This run uses the ASAP7 PDK with modified .lib files. The gates' delay, capacitance and power values were changed, so the results differ from those of the original ASAP7. The other PDK files (.lef, .gds, wire RC) are unchanged.

==> config.mk <==
export PLATFORM = asap7
export DESIGN_NAME = mem_region_mux
export DESIGN_NICKNAME = d
export VERILOG_FILES = /design/src/rtl/mem_region_mux.sv
export SDC_FILE = /design/constraint.sdc
export NUM_CORES = 1
export LEC_CHECK = 0
export BUFFER_PORTS_ARGS = -buffer_cell BUFx4_ASAP7_75t_R
export CAP_MARGIN = 10
export CORE_ASPECT_RATIO = 0.5
export CORE_UTILIZATION = 45
export CORNER = WC
export DETAILED_ROUTE_END_ITERATION = 10
export PLACE_DENSITY = 0.82
export SKIP_LAST_GASP = 1
export SLEW_MARGIN = 0
export SYNTH_ARGS = -nofsm -noshare
export SYNTH_HDL_FRONTEND = slang
export SYNTH_SLANG_ARGS = --single-unit
export WC_NLDM_LIB_FILES = /design/modified/asap7sc7p5t_AO_RVT_SS_nldm_211120.lib /design/modified/asap7sc7p5t_INVBUF_RVT_SS_nldm_220122.lib /design/modified/asap7sc7p5t_OA_RVT_SS_nldm_211120.lib /design/modified/asap7sc7p5t_SIMPLE_RVT_SS_nldm_211120.lib /design/modified/asap7sc7p5t_SEQ_RVT_SS_nldm_220123.lib
==> constraint.sdc <==
# times in ps, capacitances in fF
create_clock -name clk -period 672 [get_ports clk]
set_clock_uncertainty 15 [all_clocks]
set_input_delay 201.6 -clock clk [delete_from_list [all_inputs] [get_ports clk]]
set_output_delay 201.6 -clock clk [all_outputs]
set_load 2 [all_outputs]
==> src/rtl/mem_region_mux.sv <==
// Address decoder and read-data steering for the shared memory port: splits the port
// across 2**IDX_W regions, stalls for 2-cycle regions and records unmapped accesses.
module mem_region_mux #(
    parameter int unsigned IDX_W = 2,
    parameter int unsigned SEL_LO = 17,
    parameter logic [(2**IDX_W)-1:0] REGION_EN = 4'b0011,
    parameter logic [(2**IDX_W)-1:0] REGION_LAT2 = 4'b0000,
    parameter int unsigned BOOT_REGION = 1
) (
    input  logic                          clk,
    input  logic                          rst,
    input  logic                          cpu_valid,
    input  logic                          cpu_write,
    input  logic [3:0]                    cpu_wmask,
    input  logic [31:0]                   cpu_addr,
    output logic [31:0]                   cpu_rdata,
    output logic                          cpu_ready,
    output logic                          cpu_fault,
    output logic [(2**IDX_W)-1:0]         reg_write,
    output logic [4*(2**IDX_W)-1:0]       reg_wmask,
    output logic [31:0]                   reg_addr,
    input  logic [32*(2**IDX_W)-1:0]      reg_rdata,
    output logic [31:0]                   fault_addr,
    output logic [7:0]                    fault_cnt
);

    typedef enum logic {ST_IDLE, ST_WAIT} state_t;

    state_t           state;
    logic [IDX_W-1:0] idx;
    logic [IDX_W-1:0] q_sel;
    logic             q_unmapped;
    logic             hit;
    logic             accept;
    logic             read_acc;

    assign idx      = cpu_addr[SEL_LO +: IDX_W];
    // Address bits above the index field must be zero, otherwise the access aliases nowhere.
    assign hit      = REGION_EN[idx] && ((cpu_addr >> (SEL_LO + IDX_W)) == 32'd0);
    assign accept   = cpu_valid && cpu_ready;
    assign read_acc = accept && !cpu_write;
    assign reg_addr = cpu_addr;

    always_comb begin
        reg_write = '0;
        reg_wmask = '0;
        if (accept && cpu_write && hit) begin
            reg_write[idx]        = 1'b1;
            reg_wmask[4*idx +: 4] = cpu_wmask;
        end
    end

    assign cpu_rdata = q_unmapped ? '0 : reg_rdata[32*q_sel +: 32];

    always_ff @(posedge clk or posedge rst) begin
        if (rst) begin
            state      <= ST_IDLE;
            q_sel      <= IDX_W'(BOOT_REGION);
            q_unmapped <= 1'b0;
            cpu_ready  <= 1'b1;
            cpu_fault  <= 1'b0;
            fault_addr <= '0;
            fault_cnt  <= '0;
        end else begin
            cpu_fault <= accept && !hit;
            if (accept && !hit) begin
                fault_addr <= cpu_addr;
                if (fault_cnt != '1)
                    fault_cnt <= fault_cnt + 8'd1;
            end
            if (read_acc) begin
                q_sel      <= idx;
                q_unmapped <= !hit;
            end
            case (state)
                ST_IDLE: begin
                    if (read_acc && hit && REGION_LAT2[idx]) begin
                        state     <= ST_WAIT;
                        cpu_ready <= 1'b0;
                    end
                end
                ST_WAIT: begin
                    state     <= ST_IDLE;
                    cpu_ready <= 1'b1;
                end
                default: begin
                    state     <= ST_IDLE;
                    cpu_ready <= 1'b1;
                end
            endcase
        end
    end

endmodule

==> asap7_excerpts/config.mk <==
# Some lines of asap7/config.mk
# The design's config.mk overrides what is set with ?=.
export DONT_USE_CELLS          = *x1p*_ASAP7* *xp*_ASAP7*
export DONT_USE_CELLS          += SDF* ICG*
export IO_PLACER_H             ?= M4
export IO_PLACER_V             ?= M5
export MIN_ROUTING_LAYER       ?= M2
export MIN_CLK_ROUTING_LAYER   ?= M4
export MAX_ROUTING_LAYER       ?= M7
==> asap7_excerpts/tech.lef <==
# Some lines of asap7/lef/asap7_tech_1x_201209.lef
LAYER M1
  TYPE ROUTING ;
  DIRECTION VERTICAL ;
  PITCH 0.036 ;
  WIDTH 0.018 ;
END M1
LAYER M2
  TYPE ROUTING ;
  DIRECTION HORIZONTAL ;
  WIDTH 0.018 ;
  PITCH 0.045 0.036 ;
END M2
LAYER M3
  TYPE ROUTING ;
  DIRECTION VERTICAL ;
  PITCH 0.036 ;
  WIDTH 0.018 ;
END M3
LAYER M4
  TYPE ROUTING ;
  DIRECTION HORIZONTAL ;
  PITCH 0.048 ;
  WIDTH 0.024 ;
END M4
LAYER M5
  TYPE ROUTING ;
  DIRECTION VERTICAL ;
  PITCH 0.048 ;
  WIDTH 0.024 ;
END M5
LAYER M6
  TYPE ROUTING ;
  DIRECTION HORIZONTAL ;
  PITCH 0.064 ;
  WIDTH 0.032 ;
END M6
LAYER M7
  TYPE ROUTING ;
  DIRECTION VERTICAL ;
  PITCH 0.064 ;
  WIDTH 0.032 ;
  TYPE ROUTING ;
  DIRECTION VERTICAL ;
END M7
# Some lines of asap7/lef/asap7sc7p5t_28_R_1x_220121a.lef
SITE asap7sc7p5t
  CLASS CORE ;
  SIZE 0.054 BY 0.270 ;
END asap7sc7p5t
==> asap7_excerpts/setRC.tcl <==
# Some lines of asap7/setRC.tcl
# Resistance in kohm and capacitance in fF, per um of wire. Final timing uses extracted values instead.
set_layer_rc -layer M2 -resistance 4.62311E-02 -capacitance 1.84542E-01
set_layer_rc -layer M3 -resistance 3.63251E-02 -capacitance 1.53955E-01
set_layer_rc -layer M4 -resistance 2.03083E-02 -capacitance 1.89434E-01
set_layer_rc -layer M5 -resistance 1.93005E-02 -capacitance 1.71593E-01
set_layer_rc -layer M6 -resistance 1.18619E-02 -capacitance 1.76146E-01
set_layer_rc -layer M7 -resistance 1.25311E-02 -capacitance 1.47030E-01
set_wire_rc -signal -resistance 3.23151E-02 -capacitance 1.73323E-01
set_wire_rc -clock -resistance 5.13971E-02 -capacitance 1.44549E-01
==> asap7_excerpts/modified/cells.lib <==
/* modified .lib: these are not the original PDK's values */
/* Excerpt of the modified library that the flow read. Cells: for some kinds of gate, the type with
   the most instances after synthesis of run 1. It also covers part of the worst setup path after
   synthesis of run 1. Some of that path's arcs have their delay table, with only the index points
   near the path's slews and loads. Further tables are examples, with their first few index points
   only. All files have the units and conditions of the first. Everything else is left out. */
/* /design/modified/asap7sc7p5t_AO_RVT_SS_nldm_211120.lib (modified) */
library (asap7sc7p5t_AO_RVT_SS_nldm_211120) {
  delay_model : table_lookup;
  capacitive_load_unit (1,ff);
  leakage_power_unit : "1pW";
  time_unit : "1ps";
  voltage_unit : "1V";
  nom_voltage : 0.63;
  lu_table_template (delay_template_7x7_x1) {
    variable_1 : input_net_transition;
    variable_2 : total_output_net_capacitance;
  }
  cell (AO21x1_ASAP7_75t_R) {
    area : 0.08748;
    leakage_power () {
      value : 4403.77;
    }
    pin (Y) {
      direction : output;
      function : "(A1 * A2) + (B)";
      timing () {
        related_pin : "A1";
        timing_sense : positive_unate;
        timing_type : combinational;
        cell_rise (delay_template_7x7_x1) {
          index_1 ("5, 10");
          index_2 ("0.72, 1.44, 2.88");
          values ( \
            "30.1724, 36.5929, 48.4219", \
            "31.7164, 38.1407, 49.968" \
          );
        }
      }
    }
    pin (A1) {
      direction : input;
      capacitance : 0.478491;
    }
    pin (A2) {
      direction : input;
      capacitance : 0.491274;
    }
    pin (B) {
      direction : input;
      capacitance : 0.492101;
    }
  }
}
/* /design/modified/asap7sc7p5t_INVBUF_RVT_SS_nldm_220122.lib (modified) */
library (asap7sc7p5t_INVBUF_RVT_SS_nldm_211120) {
  lu_table_template (delay_template_7x7_x1) {
    variable_1 : input_net_transition;
    variable_2 : total_output_net_capacitance;
  }
  power_lut_template (power_template_7x7_x1) {
    variable_1 : input_transition_time;
    variable_2 : total_output_net_capacitance;
  }
  cell (BUFx2_ASAP7_75t_R) {
    area : 0.0729;
    leakage_power () {
      value : 4658.17;
    }
    pin (Y) {
      direction : output;
      function : "A";
      timing () {
        related_pin : "A";
        timing_sense : positive_unate;
        timing_type : combinational;
        cell_rise (delay_template_7x7_x1) {
          index_1 ("20, 40");
          index_2 ("2.88, 5.76");
          values ( \
            "28.8397, 36.7687", \
            "34.4366, 42.373" \
          );
        }
      }
      internal_power () {
        related_pin : "A";
        rise_power (power_template_7x7_x1) {
          index_1 ("5, 10, 20");
          index_2 ("1.44, 2.88");
          values ( \
            "0.16569, 0.173237", \
            "0.1634, 0.170693", \
            "0.15836, 0.164541" \
          );
        }
      }
    }
    pin (A) {
      direction : input;
      capacitance : 0.5065;
    }
  }
  cell (INVx1_ASAP7_75t_R) {
    area : 0.04374;
    leakage_power () {
      value : 1902.26;
    }
    pin (Y) {
      direction : output;
      function : "!A";
      timing () {
        related_pin : "A";
        timing_sense : negative_unate;
        timing_type : combinational;
        cell_rise (delay_template_7x7_x1) {
          index_1 ("5, 10");
          index_2 ("0.72, 1.44, 2.88");
          values ( \
            "9.73731, 14.3308, 23.4011", \
            "11.4714, 16.0966, 25.1773" \
          );
        }
      }
    }
    pin (A) {
      direction : input;
      capacitance : 0.416712;
    }
  }
}
/* /design/modified/asap7sc7p5t_OA_RVT_SS_nldm_211120.lib (modified) */
library (asap7sc7p5t_OA_RVT_SS_nldm_211120) {
  lu_table_template (delay_template_7x7_x1) {
    variable_1 : input_net_transition;
    variable_2 : total_output_net_capacitance;
  }
  power_lut_template (power_template_7x7_x1) {
    variable_1 : input_transition_time;
    variable_2 : total_output_net_capacitance;
  }
  cell (OA211x2_ASAP7_75t_R) {
    area : 0.11664;
    leakage_power () {
      value : 3030.37;
    }
    pin (Y) {
      direction : output;
      function : "(A1 * B * C) + (A2 * B * C)";
      timing () {
        related_pin : "A1";
        timing_sense : positive_unate;
        timing_type : combinational;
        cell_rise (delay_template_7x7_x1) {
          index_1 ("5, 10");
          index_2 ("1.44, 2.88");
          values ( \
            "44.644, 52.3429", \
            "46.2813, 53.9613" \
          );
        }
      }
      internal_power () {
        related_pin : "C";
        when : "(!A1 * A2 * B)";
        rise_power (power_template_7x7_x1) {
          index_1 ("5, 10");
          index_2 ("1.44, 2.88");
          values ( \
            "0.161508, 0.165741", \
            "0.160749, 0.164994" \
          );
        }
      }
    }
    pin (A1) {
      direction : input;
      capacitance : 0.393691;
    }
    pin (A2) {
      direction : input;
      capacitance : 0.418821;
    }
    pin (B) {
      direction : input;
      capacitance : 0.3175;
    }
    pin (C) {
      direction : input;
      capacitance : 0.326386;
    }
  }
}
/* /design/modified/asap7sc7p5t_SIMPLE_RVT_SS_nldm_211120.lib (modified) */
library (asap7sc7p5t_SIMPLE_RVT_SS_nldm_211120) {
  lu_table_template (delay_template_7x7_x1) {
    variable_1 : input_net_transition;
    variable_2 : total_output_net_capacitance;
  }
  cell (AND2x2_ASAP7_75t_R) {
    area : 0.08748;
    leakage_power () {
      value : 3455.44;
    }
    pin (Y) {
      direction : output;
      function : "(A * B)";
      timing () {
        related_pin : "B";
        timing_sense : positive_unate;
        timing_type : combinational;
        cell_rise (delay_template_7x7_x1) {
          index_1 ("20, 40");
          index_2 ("1.44, 2.88");
          values ( \
            "39.4349, 46.2347", \
            "46.9854, 53.7575" \
          );
        }
      }
    }
    pin (A) {
      direction : input;
      capacitance : 0.357997;
    }
    pin (B) {
      direction : input;
      capacitance : 0.39231;
    }
  }
  cell (AND3x1_ASAP7_75t_R) {
    area : 0.08748;
    pin (Y) {
      direction : output;
      function : "(A * B * C)";
      timing () {
        related_pin : "B";
        timing_sense : positive_unate;
        timing_type : combinational;
        cell_rise (delay_template_7x7_x1) {
          index_1 ("10, 20, 40");
          index_2 ("0.72, 1.44, 2.88");
          values ( \
            "41.9214, 48.9967, 61.2914", \
            "44.8337, 51.8833, 64.1892", \
            "50.495, 57.5064, 69.7927" \
          );
        }
      }
    }
    pin (A) {
      direction : input;
      capacitance : 0.438934;
    }
    pin (B) {
      direction : input;
      capacitance : 0.408906;
    }
    pin (C) {
      direction : input;
      capacitance : 0.408274;
    }
  }
  cell (NAND2x1_ASAP7_75t_R) {
    area : 0.08748;
    leakage_power () {
      value : 1540.05;
    }
    pin (Y) {
      direction : output;
      function : "(!A) + (!B)";
      timing () {
        related_pin : "A";
        timing_sense : negative_unate;
        timing_type : combinational;
        cell_rise (delay_template_7x7_x1) {
          index_1 ("5, 10, 20");
          index_2 ("0.72, 1.44, 2.88");
          values ( \
            "14.4924, 19.0877, 28.0847", \
            "16.0842, 20.719, 29.7534", \
            "19.5093, 24.116, 33.1506" \
          );
        }
      }
    }
    pin (A) {
      direction : input;
      capacitance : 0.749168;
    }
    pin (B) {
      direction : input;
      capacitance : 0.7488;
    }
  }
  cell (NOR3x1_ASAP7_75t_R) {
    area : 0.16038;
    leakage_power () {
      value : 3147.17;
    }
    pin (Y) {
      direction : output;
      function : "(!A * !B * !C)";
      timing () {
        related_pin : "C";
        timing_sense : negative_unate;
        timing_type : combinational;
        cell_rise (delay_template_7x7_x1) {
          index_1 ("20, 40");
          index_2 ("0.72, 1.44, 2.88");
          values ( \
            "29.7572, 36.1733, 48.7835", \
            "34.648, 41.6548, 54.593" \
          );
        }
      }
    }
    pin (A) {
      direction : input;
      capacitance : 1.13772;
    }
    pin (B) {
      direction : input;
      capacitance : 1.10285;
    }
    pin (C) {
      direction : input;
      capacitance : 1.06134;
    }
  }
  cell (OR4x1_ASAP7_75t_R) {
    area : 0.10206;
    leakage_power () {
      value : 1435.8;
    }
    pin (Y) {
      direction : output;
      function : "(A) + (B) + (C) + (D)";
      timing () {
        related_pin : "D";
        timing_sense : positive_unate;
        timing_type : combinational;
        cell_fall (delay_template_7x7_x1) {
          index_1 ("5, 10, 20");
          index_2 ("1.44, 2.88");
          values ( \
            "56.8605, 65.9805", \
            "57.7978, 66.8862", \
            "59.4206, 68.5062" \
          );
        }
      }
    }
    pin (A) {
      direction : input;
      capacitance : 0.47643;
    }
    pin (B) {
      direction : input;
      capacitance : 0.438497;
    }
    pin (C) {
      direction : input;
      capacitance : 0.435034;
    }
    pin (D) {
      direction : input;
      capacitance : 0.451454;
    }
  }
  cell (TIEHIx1_ASAP7_75t_R) {
    area : 0.04374;
    leakage_power () {
      value : 3.05829;
    }
    pin (H) {
      direction : output;
      function : "1";
    }
  }
  cell (XNOR2x1_ASAP7_75t_R) {
    area : 0.17496;
    leakage_power () {
      value : 9139.98;
    }
    pin (Y) {
      direction : output;
      function : "(A * B) + (!A * !B)";
      timing () {
        related_pin : "A";
        timing_sense : positive_unate;
        timing_type : combinational;
        when : "B";
        cell_rise (delay_template_7x7_x1) {
          index_1 ("5, 10, 20");
          index_2 ("0.72, 1.44, 2.88");
          values ( \
            "30.1612, 33.7954, 39.7521", \
            "31.6944, 35.2442, 41.4191", \
            "35.3631, 38.782, 44.8121" \
          );
        }
      }
    }
    pin (A) {
      direction : input;
      capacitance : 1.05876;
    }
    pin (B) {
      direction : input;
      capacitance : 1.06546;
    }
  }
}
/* /design/modified/asap7sc7p5t_SEQ_RVT_SS_nldm_220123.lib (modified) */
library (asap7sc7p5t_SEQ_RVT_SS_nldm_220123) {
  lu_table_template (delay_template_7x7) {
    variable_1 : input_net_transition;
    variable_2 : total_output_net_capacitance;
  }
  power_lut_template (passive_power_template_7x1) {
    variable_1 : input_transition_time;
  }
  cell (DFFASRHQNx1_ASAP7_75t_R) {
    area : 0.37908;
    leakage_power () {
      value : 6086.67;
    }
    pin (QN) {
      direction : output;
      function : "IQN";
      timing () {
        related_pin : "CLK";
        timing_sense : non_unate;
        timing_type : rising_edge;
        cell_rise (delay_template_7x7) {
          index_1 ("5, 10, 20");
          index_2 ("0.72, 1.44, 2.88");
          values ( \
            "104.067, 115.288, 133.894", \
            "106.609, 117.85, 136.451", \
            "111.741, 122.992, 141.595" \
          );
        }
      }
    }
    pin (CLK) {
      direction : input;
      capacitance : 0.303787;
      internal_power () {
        when : "(!D * !RESETN * !SETN * !QN)";
        rise_power (passive_power_template_7x1) {
          index_1 ("5, 10, 20");
          values ( \
            "0.167692, 0.16645, 0.164483" \
          );
        }
      }
    }
    pin (D) {
      direction : input;
      capacitance : 0.369468;
    }
    pin (RESETN) {
      direction : input;
      capacitance : 0.492817;
    }
    pin (SETN) {
      direction : input;
      capacitance : 0.718487;
    }
    ff (IQN,IQNN) {
      clear : "!SETN";
      clocked_on : "CLK";
      next_state : "!D";
      preset : "!RESETN";
    }
  }
}
Results with the modified .lib:
Use of the excerpt's cells after synthesis of run 1 --
Cells by type:
- INVx1 | number 115, total area 5.030 um^2
- BUFx2 | number 105, total area 7.654 um^2
- AO21x1 | number 65, total area 5.686 um^2
- OA211x2 | number 64, total area 7.465 um^2
- DFFASRHQNx1 | number 44, total area 16.680 um^2
- AND2x2 | number 40, total area 3.499 um^2
- NAND2x1 | number 36, total area 3.149 um^2
- OR4x1 | number 6, total area 0.612 um^2
- XNOR2x1 | number 4, total area 0.700 um^2
- AND3x1 | number 3, total area 0.262 um^2
- NOR3x1 | number 2, total area 0.321 um^2
- TIEHIx1 | number 1, total area 0.044 um^2
- types not in the excerpt (13) | number 62, total area 6.284 um^2
- total | number 547, total area 57.387 um^2

Cell delays on the worst setup path before layout of run 1 --
OpenSTA, ideal clock, no wires.
Start of the path: path type in2out, input arrival 201.6 ps
Arcs:
- OR4x1 | arc D->Y, edge in and out fall->fall, input transition 0.0 ps, fanout 2, load 1.51 fF, cell delay 56.4 ps
- NOR3x1 | arc C->Y, edge in and out fall->rise, input transition 27.8 ps, fanout 2, load 0.82 fF, cell delay 32.6 ps
- AND3x1 | arc B->Y, edge in and out rise->rise, input transition 35.2 ps, fanout 1, load 0.51 fF, cell delay 47.0 ps
- BUFx2 | arc A->Y, edge in and out rise->rise, input transition 21.2 ps, fanout 5, load 3.57 fF, cell delay 31.1 ps
- AND2x2 | arc B->Y, edge in and out rise->rise, input transition 25.6 ps, fanout 1, load 2.00 fF, cell delay 44.2 ps
End of the path: data arrival time 412.8 ps, data required time 455.4 ps, slack 42.6 ps

Results with the modified .lib:
==> summary.md, run 1 <==
| Metric | Value |
|---|---|
| Clock Path Buffers | `2` |
| Final hold violation count | `0` |
| Ys flop type | `DFFASRHQNx1` |
| Crit Path Class | `input port to output port` |
| Worst Path Arrival | `450 ps` |
| DR iter-0 viols | `117` |
| Syn Inst Count | `547` |
| Vias in the first global route | `5073` |
| Setup-failing EPs final | `0` |
| Clock sink total | `44` |
| Share of layout cells above drive strength 1 | `0.5734` |
| Max transition margin | `0.4188` |
| Routed Antenna Nets | `0` |
| GRT Overall Usage | `0.1063` |
| M3 usage | `0.2002` |
| Via-to-Cell Ratio | `6.503` |
| Slew Viols, Final | `0` |
| Buffers added on ports | `282` |
| P_int | `0.0001485 W` |
| Avg Synthesized Cell Area | `0.1049 um2` |
| Post-layout minimum cycle time | `666.4 ps` |
| Finished Core Util | `0.6866` |
| Synth async-reset ratio | `1.000` |
| Hold_ws | `99.87 ps` |
| Net switching power | `0.00006446 W` |
| Row cnt | `29` |
| Boundary Pins | `294` |
| Chip height | `9.985 um` |
| Pwr dens | `2515 nW/um2` |
| Gate power share | `0.578` |
| Hold/Removal Path Class | `flop to flop` |
| Fmax achieved | `1501 MHz` |
| Final nets | `964` |
| Dpl hpwl | `1.340 mm` |
| Top cell type's share of synthesized area | `0.2907` |
| Clock power share | `0.145` |
| Leading area contributor after synthesis | `DFFASRHQNx1` |
| Routed wire length | `1.667 mm` |
| Seq pwr share | `0.278` |
| CTS tree | `built` |
| LEAKAGE | `2493 nW` |
| Switching share of total power | `0.2992` |
| DIE WIDTH | `17.97 um` |
| Placer Congestion | `0.6000` |
| Initial core utilization | `0.4601` |
| Drt drc | `0` |
| Via Count | `5560` |
| Wirelength per Cell | `1.950 um` |
| Most frequent cells in the layout | `267 x BUFx4, 114 x INVx1, 65 x AO21x1, 64 x OA211x2, 45 x TIEHIx1` |
| Crit end category | `output port` |
| Post-CTS Hold Buffers | `0` |
| M2 Use GR | `0.2201` |
| Worst slack, placed | `-19.92 ps` |
| Critical Path Fanout Max | `5` |
| Distinct cells, synth | `25` |
| Largest net degree at the start of global routing | `65` |
| Layer with the highest usage | `M2` |
| Latest clock arrival within the worst-skew pair | `63 ps` |
| Data required time of the worst path | `455 ps` |
| Placed Area | `83.47 um2` |
| Tcrit/Tclk final | `0.9917` |
| Max VDD drop | `0.001100 V` |
| Area delta synth->final | `49.24%` |
| Top post-synthesis cells by area | `DFFASRHQNx1 29%, BUFx2 13%, OA211x2 13%, AO21x1 9.9%, INVx1 8.8%` |
| Core box area | `124.7 um2` |
| Post-synthesis sequential element count | `44` |
| Wire length of the first global-routing pass | `2.478 mm` |
| Yosys warning total | `1` |
| M4 usage | `0.03466` |
| Outcome | `completed` |
| CTS H-Tree Depth | `2` |
| Clock-pin transition on the worst setup and hold timing paths | `26 ps` |
| Final Instance Area | `85.64 um2` |
| Clock Root Buffer | `BUFx4` |
| Die area | `179.4 um2` |
| Max_cap viols | `0` |
| Most common cell after layout, fill and taps aside | `BUFx4` |
| Mapped Area | `57.39 um2` |
| Least-Margin Pin Slew | `186.0 ps` |
| Placed insts | `845` |
| Post-route insts no fill | `855` |
| Part of the Yosys area used for sequential elements | `0.2907` |
| Number of diodes | `0` |
| CP Launch Type | `input port` |
| Final worst slack | `5.566 ps` |
| Router iterations before antenna repair | `4` |
| Grt ovf | `0` |
| TritonCTS Buffers | `5` |
## metal layers
| metal | part of all wire | wire (um) | vias to the layer above |
|---|---|---|---|
| M1 | - | - | 2115 |
| M2 | 0.31 | 523 | 2761 |
| M3 | 0.43 | 715 | 490 |
| M4 | 0.14 | 228 | 192 |
| M5 | 0.12 | 199 | 2 |
| M6 | 0 | 0 | 0 |
| M7 | 0 | 0 | - |
## timing repair
item                                    CTS  global route
gates cloned                              0             0
pin swaps                                 8            13
setup buffers                             1             1
endpoints found under the setup margin   40            40
gates resized for setup                  17            27
## synthesized netlist by cell type, types with 3 or more instances
| cell | n |
|---|---|
| INVx1 | 115 |
| BUFx2 | 105 |
| AO21x1 | 65 |
| OA211x2 | 64 |
| DFFASRHQNx1 | 44 |
| AND2x2 | 40 |
| NAND2x1 | 36 |
| OA21x2 | 35 |
| BUFx3 | 8 |
| AND4x1 | 6 |
| OR4x1 | 6 |
| XNOR2x1 | 4 |
| AND3x1 | 3 |
| OR3x1 | 3 |
## kinds of logic (layout without fill, tap and decap cells)
logic type | count (synthesis) | count (layout) | synth area share
other cells | 2 | 55 | 0.001524
simple gates | 101 | 101 | 0.1611
xor+xnor | 5 | 5 | 0.01499
compound gates | 167 | 167 | 0.2985
buf+inv | 228 | 425 | 0.2332
flops | 44 | 44 | 0.2907
## area by class of cell
cell class              instances  area (um2)
fillers                       752       39.09
repair buffers                302       31.11
multi-input cells             273       27.94
flip-flops and latches         44       16.68
inverters                     115       5.074
tie cells                      55       2.406
well taps                      58       1.691
clock buffers                   6      0.6269
clock inverters                 2      0.1166
## metrics by stage
stage / total power [W] / setup TNS (ps)
after floorplan: 0.0001338 / 0
after global placement: 0.0001834 / -115.5
final: 0.0002154 / 0
after global routing: 0.0002238 / -1.435
after detailed placement: 0.0001847 / -130.8
after CTS: 0.0002163 / -34.24
## power by group through the flow
stage	clock [W]	combinational [W]	sequential, W
3_3_place_gp	0	0.000122	0.0000610
2_1_floorplan	0	0.0000742	0.0000595
4_1_cts	0.0000318	0.000124	0.0000600
3_5_place_dp	0	0.000123	0.0000613
6_report	0.0000311	0.000124	0.0000599
5_1_grt	0.0000331	0.000130	0.0000606
## path summary, 6_finish.rpt
| kind | startpoint | to | slack [ps] | cells after the start |
|---|---|---|---|---|
| worst min-delay path | fault_cnt[7]$_DFFE_PP0P_ | fault_cnt[7]$_DFFE_PP0P_ | 100 | 1 |
| min in group asynchronous | rst | fault_addr[4]$_DFFE_PP0P_ | 127 | 2 |
| worst min register to register | fault_cnt[7]$_DFFE_PP0P_ | fault_cnt[7]$_DFFE_PP0P_ | 100 | 1 |
| worst max register to register | fault_cnt[0]$_DFFE_PP0P_ | fault_cnt[1]$_DFFE_PP0P_ | 204 | 4 |
| worst max-delay path | cpu_addr[21] | reg_wmask[5] | 6 | 6 |
| max in group asynchronous | rst | fault_cnt[6]$_DFFE_PP0P_ | 395 | 3 |
## registers in the layout (all words and copies together) (netlist names)
signal,cells
cpu_fault,1
fault_addr,32
q_unmapped,1
fault_cnt,8
q_sel,2
## worst max-delay path, stage by stage
cell and delay, ps:
BUFx4f 18, OR4x1 59, NOR3x1 43, AND3x4 66, AND2x4 40, BUFx6f 19
(Power assumes the default switching activity.)
==> run 2, diff against run 1 <==
Settings changed: PLACE_DENSITY 0.82 to 0.8.
Results with the modified .lib:
==> run 2 against run 1 <==
Compared with the run above:
- core utilization up 0.14 points
- combinational power barely moved
- non-clock buffer count rose by 1
- fmax up 0.29%
- first-iteration DRC count up 55%
- register-to-register slack lost 3 ps
- largest power group unchanged
==> summary.md, run 2 (synthesis results as in run 1) <==
| Metric | Value |
|---|---|
| Setup-failing EPs final | `0 (unchanged)` |
| Grt ovf | `0 (unchanged)` |
| Boundary Pins | `294 (unchanged)` |
| Via-to-Cell Ratio | `6.525 (was 6.503)` |
| LEAKAGE | `2515 nW (was 2493 nW)` |
| Data required time of the worst path | `455 ps (about the same)` |
| Area delta synth->final | `49.54% (was 49.24%)` |
| Row cnt | `29 (unchanged)` |
| Largest regs | `fault_addr: 32 flops, fault_cnt: 8 flops, q_sel: 2 flops (unchanged)` |
| Router iterations before antenna repair | `3 (was 4)` |
| CP max-delay cell | `AND3x4 (unchanged)` |
| Most frequent cells in the layout | `268 x BUFx4, 114 x INVx1, 65 x AO21x1, 64 x OA211x2, 45 x TIEHIx1 (was 267 x BUFx4, 114 x INVx1, 65 x AO21x1, 64 x OA211x2, 45 x TIEHIx1)` |
| Worst Hold Launch | `fault_cnt[7]$_DFFE_PP0P_ (unchanged)` |
| Worst R2R Setup Slack | `201 ps (was 204 ps)` |
| CTS tree | `built (unchanged)` |
| Most common cell after layout, fill and taps aside | `BUFx4 (unchanged)` |
| Hold_ws | `99.62 ps (was 99.87 ps)` |
| Worst-case reg-to-reg path depth | `4 (unchanged)` |
| Fillcell total | `722 (was 752)` |
| Largest net degree at the start of global routing | `65 (unchanged)` |
| Hold Crit Depth | `1 (unchanged)` |
| Least-Margin Pin Slew | `182.7 ps (was 186.0 ps)` |
| Core box area | `124.7 um2 (unchanged)` |
| Routed wire length | `1.694 mm (was 1.667 mm)` |
| Chip height | `9.985 um (unchanged)` |
| TNS Setup | `0 ps (unchanged)` |
| Crit Path Class | `input port to output port (unchanged)` |
| Crit end category | `output port (unchanged)` |
| Vias in the first global route | `5256 (was 5073)` |
| Pwr dens | `2532 nW/um2 (was 2515 nW/um2)` |
| Number of diodes | `0 (unchanged)` |
| Placer Congestion | `0.5802 (was 0.6000)` |
| WHS Endpoint | `fault_cnt[7]$_DFFE_PP0P_ (unchanged)` |
| Share of layout cells above drive strength 1 | `0.5739 (was 0.5734)` |
| Crit path largest cell delay | `65 ps (was 66 ps)` |
| Initial core utilization | `0.4601 (unchanged)` |
| Post-route insts no fill | `856 (was 855)` |
| Crit-path cells | `BUFx4 -> OR4x1 -> NOR3x1 -> AND3x4 -> AND2x4 -> BUFx6f (was BUFx4f -> OR4x1 -> NOR3x1 -> AND3x4 -> AND2x4 -> BUFx6f)` |
| TritonCTS Buffers | `5 (unchanged)` |
| Final nets | `965 (was 964)` |
| Most flops, register | `fault_addr (unchanged)` |
| Critical path buffers and inverters | `2 (unchanged)` |
| Drt drc | `0 (unchanged)` |
| Placed Area | `83.28 um2 (was 83.47 um2)` |
| Wire length of the first global-routing pass | `2.527 mm (was 2.478 mm)` |
| DR iter-0 viols | `181 (was 117)` |
| Clock Path Buffers | `2 (unchanged)` |
| Dpl hpwl | `1.352 mm (was 1.340 mm)` |
| Max_cap viols | `0 (unchanged)` |
| Die area | `179.4 um2 (unchanged)` |
| Max VDD drop | `0.0009830 V (was 0.001100 V)` |
| CTS H-Tree Depth | `2 (unchanged)` |
| DIE WIDTH | `17.97 um (unchanged)` |
| Final Instance Area | `85.82 um2 (was 85.64 um2)` |
| CP delay by family, top | `simple AND/OR/NAND/NOR gates (unchanged)` |
| Outcome | `completed (unchanged)` |
| Fmax achieved | `1505 MHz (was 1501 MHz)` |
| Slew Viols, Final | `0 (unchanged)` |
| Worst R2R End | `fault_cnt[1]$_DFFE_PP0P_ (unchanged)` |
| GRT Overall Usage | `0.1086 (was 0.1063)` |
| Latest clock arrival within the worst-skew pair | `64 ps (was 63 ps)` |
| Wirelength per Cell | `1.979 um (was 1.950 um)` |
| Final hold violation count | `0 (unchanged)` |
| Worst Path Arrival | `448 ps (was 450 ps)` |
| Via Count | `5585 (was 5560)` |
| Max transition margin | `0.4291 (was 0.4188)` |
| Hold/Removal Path Class | `flop to flop (unchanged)` |
| Critical Path Fanout Max | `5 (unchanged)` |
| Post-layout minimum cycle time | `664.5 ps (was 666.4 ps)` |
| Clock-pin transition on the worst setup and hold timing paths | `26 ps (about the same)` |
| Routed Antenna Nets | `0 (unchanged)` |
| Buffers added on ports | `282 (unchanged)` |
| Placed insts | `844 (was 845)` |
| Max FFs per register | `32 (unchanged)` |
| Clock sink total | `44 (unchanged)` |
| Tcrit/Tclk final | `0.9888 (was 0.9917)` |
| Clock Root Buffer | `BUFx4 (unchanged)` |
| CP Launch Type | `input port (unchanged)` |
| FF-to-FF Start | `fault_cnt[0]$_DFFE_PP0P_ (unchanged)` |
## run 2: area by class of cell
type	count	area, um2	area share
Tie cell	55	2.406	0.02803
Tap cell	58	1.691	0.01971
Clock buffer	6	0.6269	0.007305
Timing Repair Buffer	303	31.46	0.3666
Sequential cell	44	16.68	0.1944
Clock inverter	2	0.1166	0.001359
Multi-Input combinational cell	273	27.76	0.3235
Inverter	115	5.074	0.05912
## run 2: how the worst max path moves through the flow
stage                                    start            end  cells after the start
final                             cpu_addr[29]   reg_wmask[7]                      6
after global routing      q_sel[0]$_DFFE_PP1P_  cpu_rdata[21]                      6
after CTS                         cpu_addr[18]   reg_wmask[1]                      6
after detailed placement          cpu_addr[30]   reg_wmask[1]                      6
after global placement            cpu_addr[30]   reg_wmask[7]                      6
after floorplan                   cpu_addr[30]   reg_wmask[0]                      5
## run 2: routing by layer
metal | global-route usage | vias up | wire length [um]
M7 | 0 | - | 0
M1 | - | 2115 | -
M6 | 0 | 0 | 0
M4 | 0.04229 | 199 | 228
M5 | 0.06432 | 2 | 177
M2 | 0.2156 | 2819 | 536
M3 | 0.2122 | 450 | 752
## run 2: through the flow
stage / power [W] / utilization / setup slack (ps)
global placement: 0.0001826 / 0.6677 / -15.23
detailed placement: 0.0001838 / 0.6677 / -18.00
finish: 0.0002173 / 0.6880 / 7.522
floorplan: 0.0001338 / - / 42.55
CTS: 0.0002158 / 0.6776 / -2.260
global route: 0.0002256 / 0.6880 / -0.5498
## run 2: where the power goes
group | internal [W] | switching (W)
registers | 0.0000524 | 0.00000739
clock network | 0.0000161 | 0.0000156
logic | 0.0000809 | 0.0000423
total | 0.000149 | 0.0000654
## run 2: what timing repair did
item | CTS | global route
hold buffers | 0 | 0
setup endpoints to repair | 40 | 40
setup buffers | 1 | 3
resized for setup | 21 | 32
pin swaps | 12 | 7
==> run 3, diff against run 2 <==
Settings changed: REMOVE_ABC_BUFFERS set to 1.
Results with the modified .lib:
==> run 3 against run 2 <==
Compared with the run above:
- the flow now finishes with violations (setup timing)
- cell count increased by 0.70%
- wire length increased by 1.8%
- die area unchanged
- critical path depth unchanged
- first-iteration DRC count decreased by 14%
- sequential share of layout area decreased by 0.063 points
- flip-flop and latch count unchanged
- fmax decreased by 1.3%
- worst setup slack got worse by 8.9 ps
- combinational power about the same
- critical path type unchanged
==> summary.md, run 3 (synthesis results as in run 1) <==
| Metric | Value |
|---|---|
| Outcome | `complete, but fails checks (was completed)` |
| Failing checks | `setup timing` |
| Most frequent cells in the layout | `269 x BUFx4, 114 x INVx1, 65 x AO21x1, 64 x OA211x2, 45 x TIEHIx1 (was 268 x BUFx4, 114 x INVx1, 65 x AO21x1, 64 x OA211x2, 45 x TIEHIx1)` |
| Worst Path Arrival | `457 ps (was 448 ps)` |
| Post-layout minimum cycle time | `673.4 ps (was 664.5 ps)` |
| Area delta synth->final | `50.03% (was 49.54%)` |
| Number of diodes | `0 (unchanged)` |
| CP delay by family, top | `simple AND/OR/NAND/NOR gates (unchanged)` |
| Multi-input logic area | `27.94 um2 (was 27.76 um2)` |
| Boundary Pins | `294 (unchanged)` |
| Vias in the first global route | `5254 (was 5256)` |
| Routed Antenna Nets | `0 (unchanged)` |
| CTS H-Tree Depth | `2 (unchanged)` |
| Clock sink total | `44 (unchanged)` |
| Most flops, register | `fault_addr (unchanged)` |
| Max_cap viols | `0 (unchanged)` |
| CTS tree | `built (unchanged)` |
| Latest clock arrival within the worst-skew pair | `63 ps (was 64 ps)` |
| Share of layout cells above drive strength 1 | `0.5771 (was 0.5739)` |
| Max VDD drop | `0.0008795 V (was 0.0009830 V)` |
| Slew Viols, Final | `0 (unchanged)` |
| Worst Hold Launch | `fault_cnt[7]$_DFFE_PP0P_ (unchanged)` |
| DR iter-0 viols | `155 (was 181)` |
| Wirelength per Cell | `2.001 um (was 1.979 um)` |
| Initial core utilization | `0.4601 (unchanged)` |
| Row cnt | `29 (unchanged)` |
| Router iterations before antenna repair | `4 (was 3)` |
| Final worst slack | `-1.383 ps (was 7.522 ps)` |
| CP Launch Type | `input port (unchanged)` |
| CP Launch Point | `cpu_addr[30] (was cpu_addr[29])` |
| Max FFs per register | `32 (unchanged)` |
| Fmax achieved | `1485 MHz (was 1505 MHz)` |
| Clock Path Buffers | `2 (unchanged)` |
| RSZ-0062 raised after global routing | `true` |
| Critical path buffers and inverters | `2 (unchanged)` |
| Grt ovf | `0 (unchanged)` |
| Tcrit/Tclk final | `1.002 (was 0.9888)` |
| Critical Path Fanout Max | `5 (unchanged)` |
| Crit Path Class | `input port to output port (unchanged)` |
| Crit end category | `output port (unchanged)` |
| Placer Congestion | `0.5574 (was 0.5802)` |
| Via-to-Cell Ratio | `6.447 (was 6.525)` |
| Largest net degree at the start of global routing | `65 (unchanged)` |
| Clock Root Buffer | `BUFx4 (unchanged)` |
| LEAKAGE | `2511 nW (was 2515 nW)` |
| Drt drc | `0 (unchanged)` |
| Wire length of the first global-routing pass | `2.558 mm (was 2.527 mm)` |
| Crit path largest cell delay | `65 ps (about the same)` |
| CP max-delay cell | `AND3x4 (unchanged)` |
| Register Area | `16.68 um2 (unchanged)` |
| Routed wire length | `1.725 mm (was 1.694 mm)` |
| GRT Overall Usage | `0.1099 (was 0.1086)` |
| FF-to-FF Start | `fault_cnt[0]$_DFFE_PP0P_ (unchanged)` |
| Largest regs | `fault_addr: 32 flops, fault_cnt: 8 flops, q_sel: 2 flops (unchanged)` |
| Clock-pin transition on the worst setup and hold timing paths | `25 ps (was 26 ps)` |
| Buffers added on ports | `282 (unchanged)` |
| Data required time of the worst path | `455 ps (about the same)` |
| Dpl hpwl | `1.378 mm (was 1.352 mm)` |
| Crit-path cells | `BUFx4f -> OR4x1 -> NOR3x1 -> AND3x4 -> AND2x4 -> BUFx6f (was BUFx4 -> OR4x1 -> NOR3x1 -> AND3x4 -> AND2x4 -> BUFx6f)` |
| Via Count | `5557 (was 5585)` |
| TNS Setup | `-1.383 ps (was 0 ps)` |
| Hold/Removal Path Class | `flop to flop (unchanged)` |
| Chip height | `9.985 um (unchanged)` |
| Pwr dens | `2520 nW/um2 (was 2532 nW/um2)` |
| TritonCTS Buffers | `5 (unchanged)` |
| Most common cell after layout, fill and taps aside | `BUFx4 (unchanged)` |
| Post-CTS Hold Buffers | `0 (unchanged)` |
| Final nets | `971 (was 965)` |
| Least-Margin Pin Slew | `191.1 ps (was 182.7 ps)` |
| Die area | `179.4 um2 (unchanged)` |
| Setup-failing EPs final | `1 (was 0)` |
| Fillcell total | `726 (was 722)` |
| Hold_ws | `100.8 ps (was 99.62 ps)` |
| DIE WIDTH | `17.97 um (unchanged)` |
| Final hold violation count | `0 (unchanged)` |
| Max transition margin | `0.4029 (was 0.4291)` |
| Core box area | `124.7 um2 (unchanged)` |
## run 3: cell types whose count changed in the layout (fill, tap and decap cells not counted), sizes merged
| cell | change |
|---|---|
| BUF | +6 |
## run 3: layout make-up
| cell class | count | area share |
|---|---|---|
| Timing Repair Buffer | 309 | 0.3670 |
| Multi-Input combinational cell | 273 | 0.3245 |
| Sequential cell | 44 | 0.1937 |
| Inverter | 115 | 0.05876 |
| Tie cell | 55 | 0.02794 |
| Tap cell | 58 | 0.01964 |
| Clock buffer | 6 | 0.006943 |
| Clock inverter | 2 | 0.001524 |
## run 3: final timing paths
check | to | slack [ps] | cells after the start
max | reg_wmask[7] | -1 | 6
min | fault_cnt[7]$_DFFE_PP0P_ | 101 | 1
max reg2reg | fault_cnt[1]$_DFFE_PP0P_ | 198 | 4
min reg2reg | fault_cnt[7]$_DFFE_PP0P_ | 101 | 1
max in group asynchronous | fault_cnt[3]$_DFFE_PP0P_ | 395 | 3
min in group asynchronous | fault_addr[6]$_DFFE_PP0P_ | 122 | 2
## run 3: worst reg2reg max path, stage delays in order (launching register included)
cell and delay (ps):
DFFASRHQNx1 170, OR5x1 85, OR4x1 75, AND4x1 44, XNOR2x2 47
## run 3: layer usage
metal,global-route usage,part of all wire,vias to the layer above,wire length [um]
M4,0.04556,0.15,182,257
M6,0,0,0,0
M2,0.2290,0.32,2778,554
M7,0,0,-,0
M5,0.05516,0.090,0,156
M1,-,-,2130,-
M3,0.2101,0.44,467,756
## run 3: per-stage QoR
step / setup WS, ps / std cells / total power (W) / util / instance area (um2)
floorplan: -641.5 / 487 / 0.0001276 / - / 51.35
global placement: -17.73 / 851 / 0.0001842 / 0.6725 / 83.88
detailed placement: -21.53 / 851 / 0.0001857 / 0.6725 / 83.88
CTS: -5.196 / 861 / 0.0002172 / 0.6824 / 85.12
global route: -10.23 / 862 / 0.0002250 / 0.6902 / 86.09
finish: -1.383 / 862 / 0.0002170 / 0.6902 / 86.09
## run 3: power by group
part           internal (W)  switching (W)  leakage, nW
Combinational     0.0000807      0.0000429         2310
Clock             0.0000157      0.0000155         28.6
Sequential        0.0000524     0.00000733          176
Total              0.000149      0.0000657         2510
## run 3: timing repair
item / in CTS / in global routing
pin swaps: 12 / 10
setup buffers: 2 / 1
resized for setup: 19 / 23
setup endpoints to repair: 40 / 41
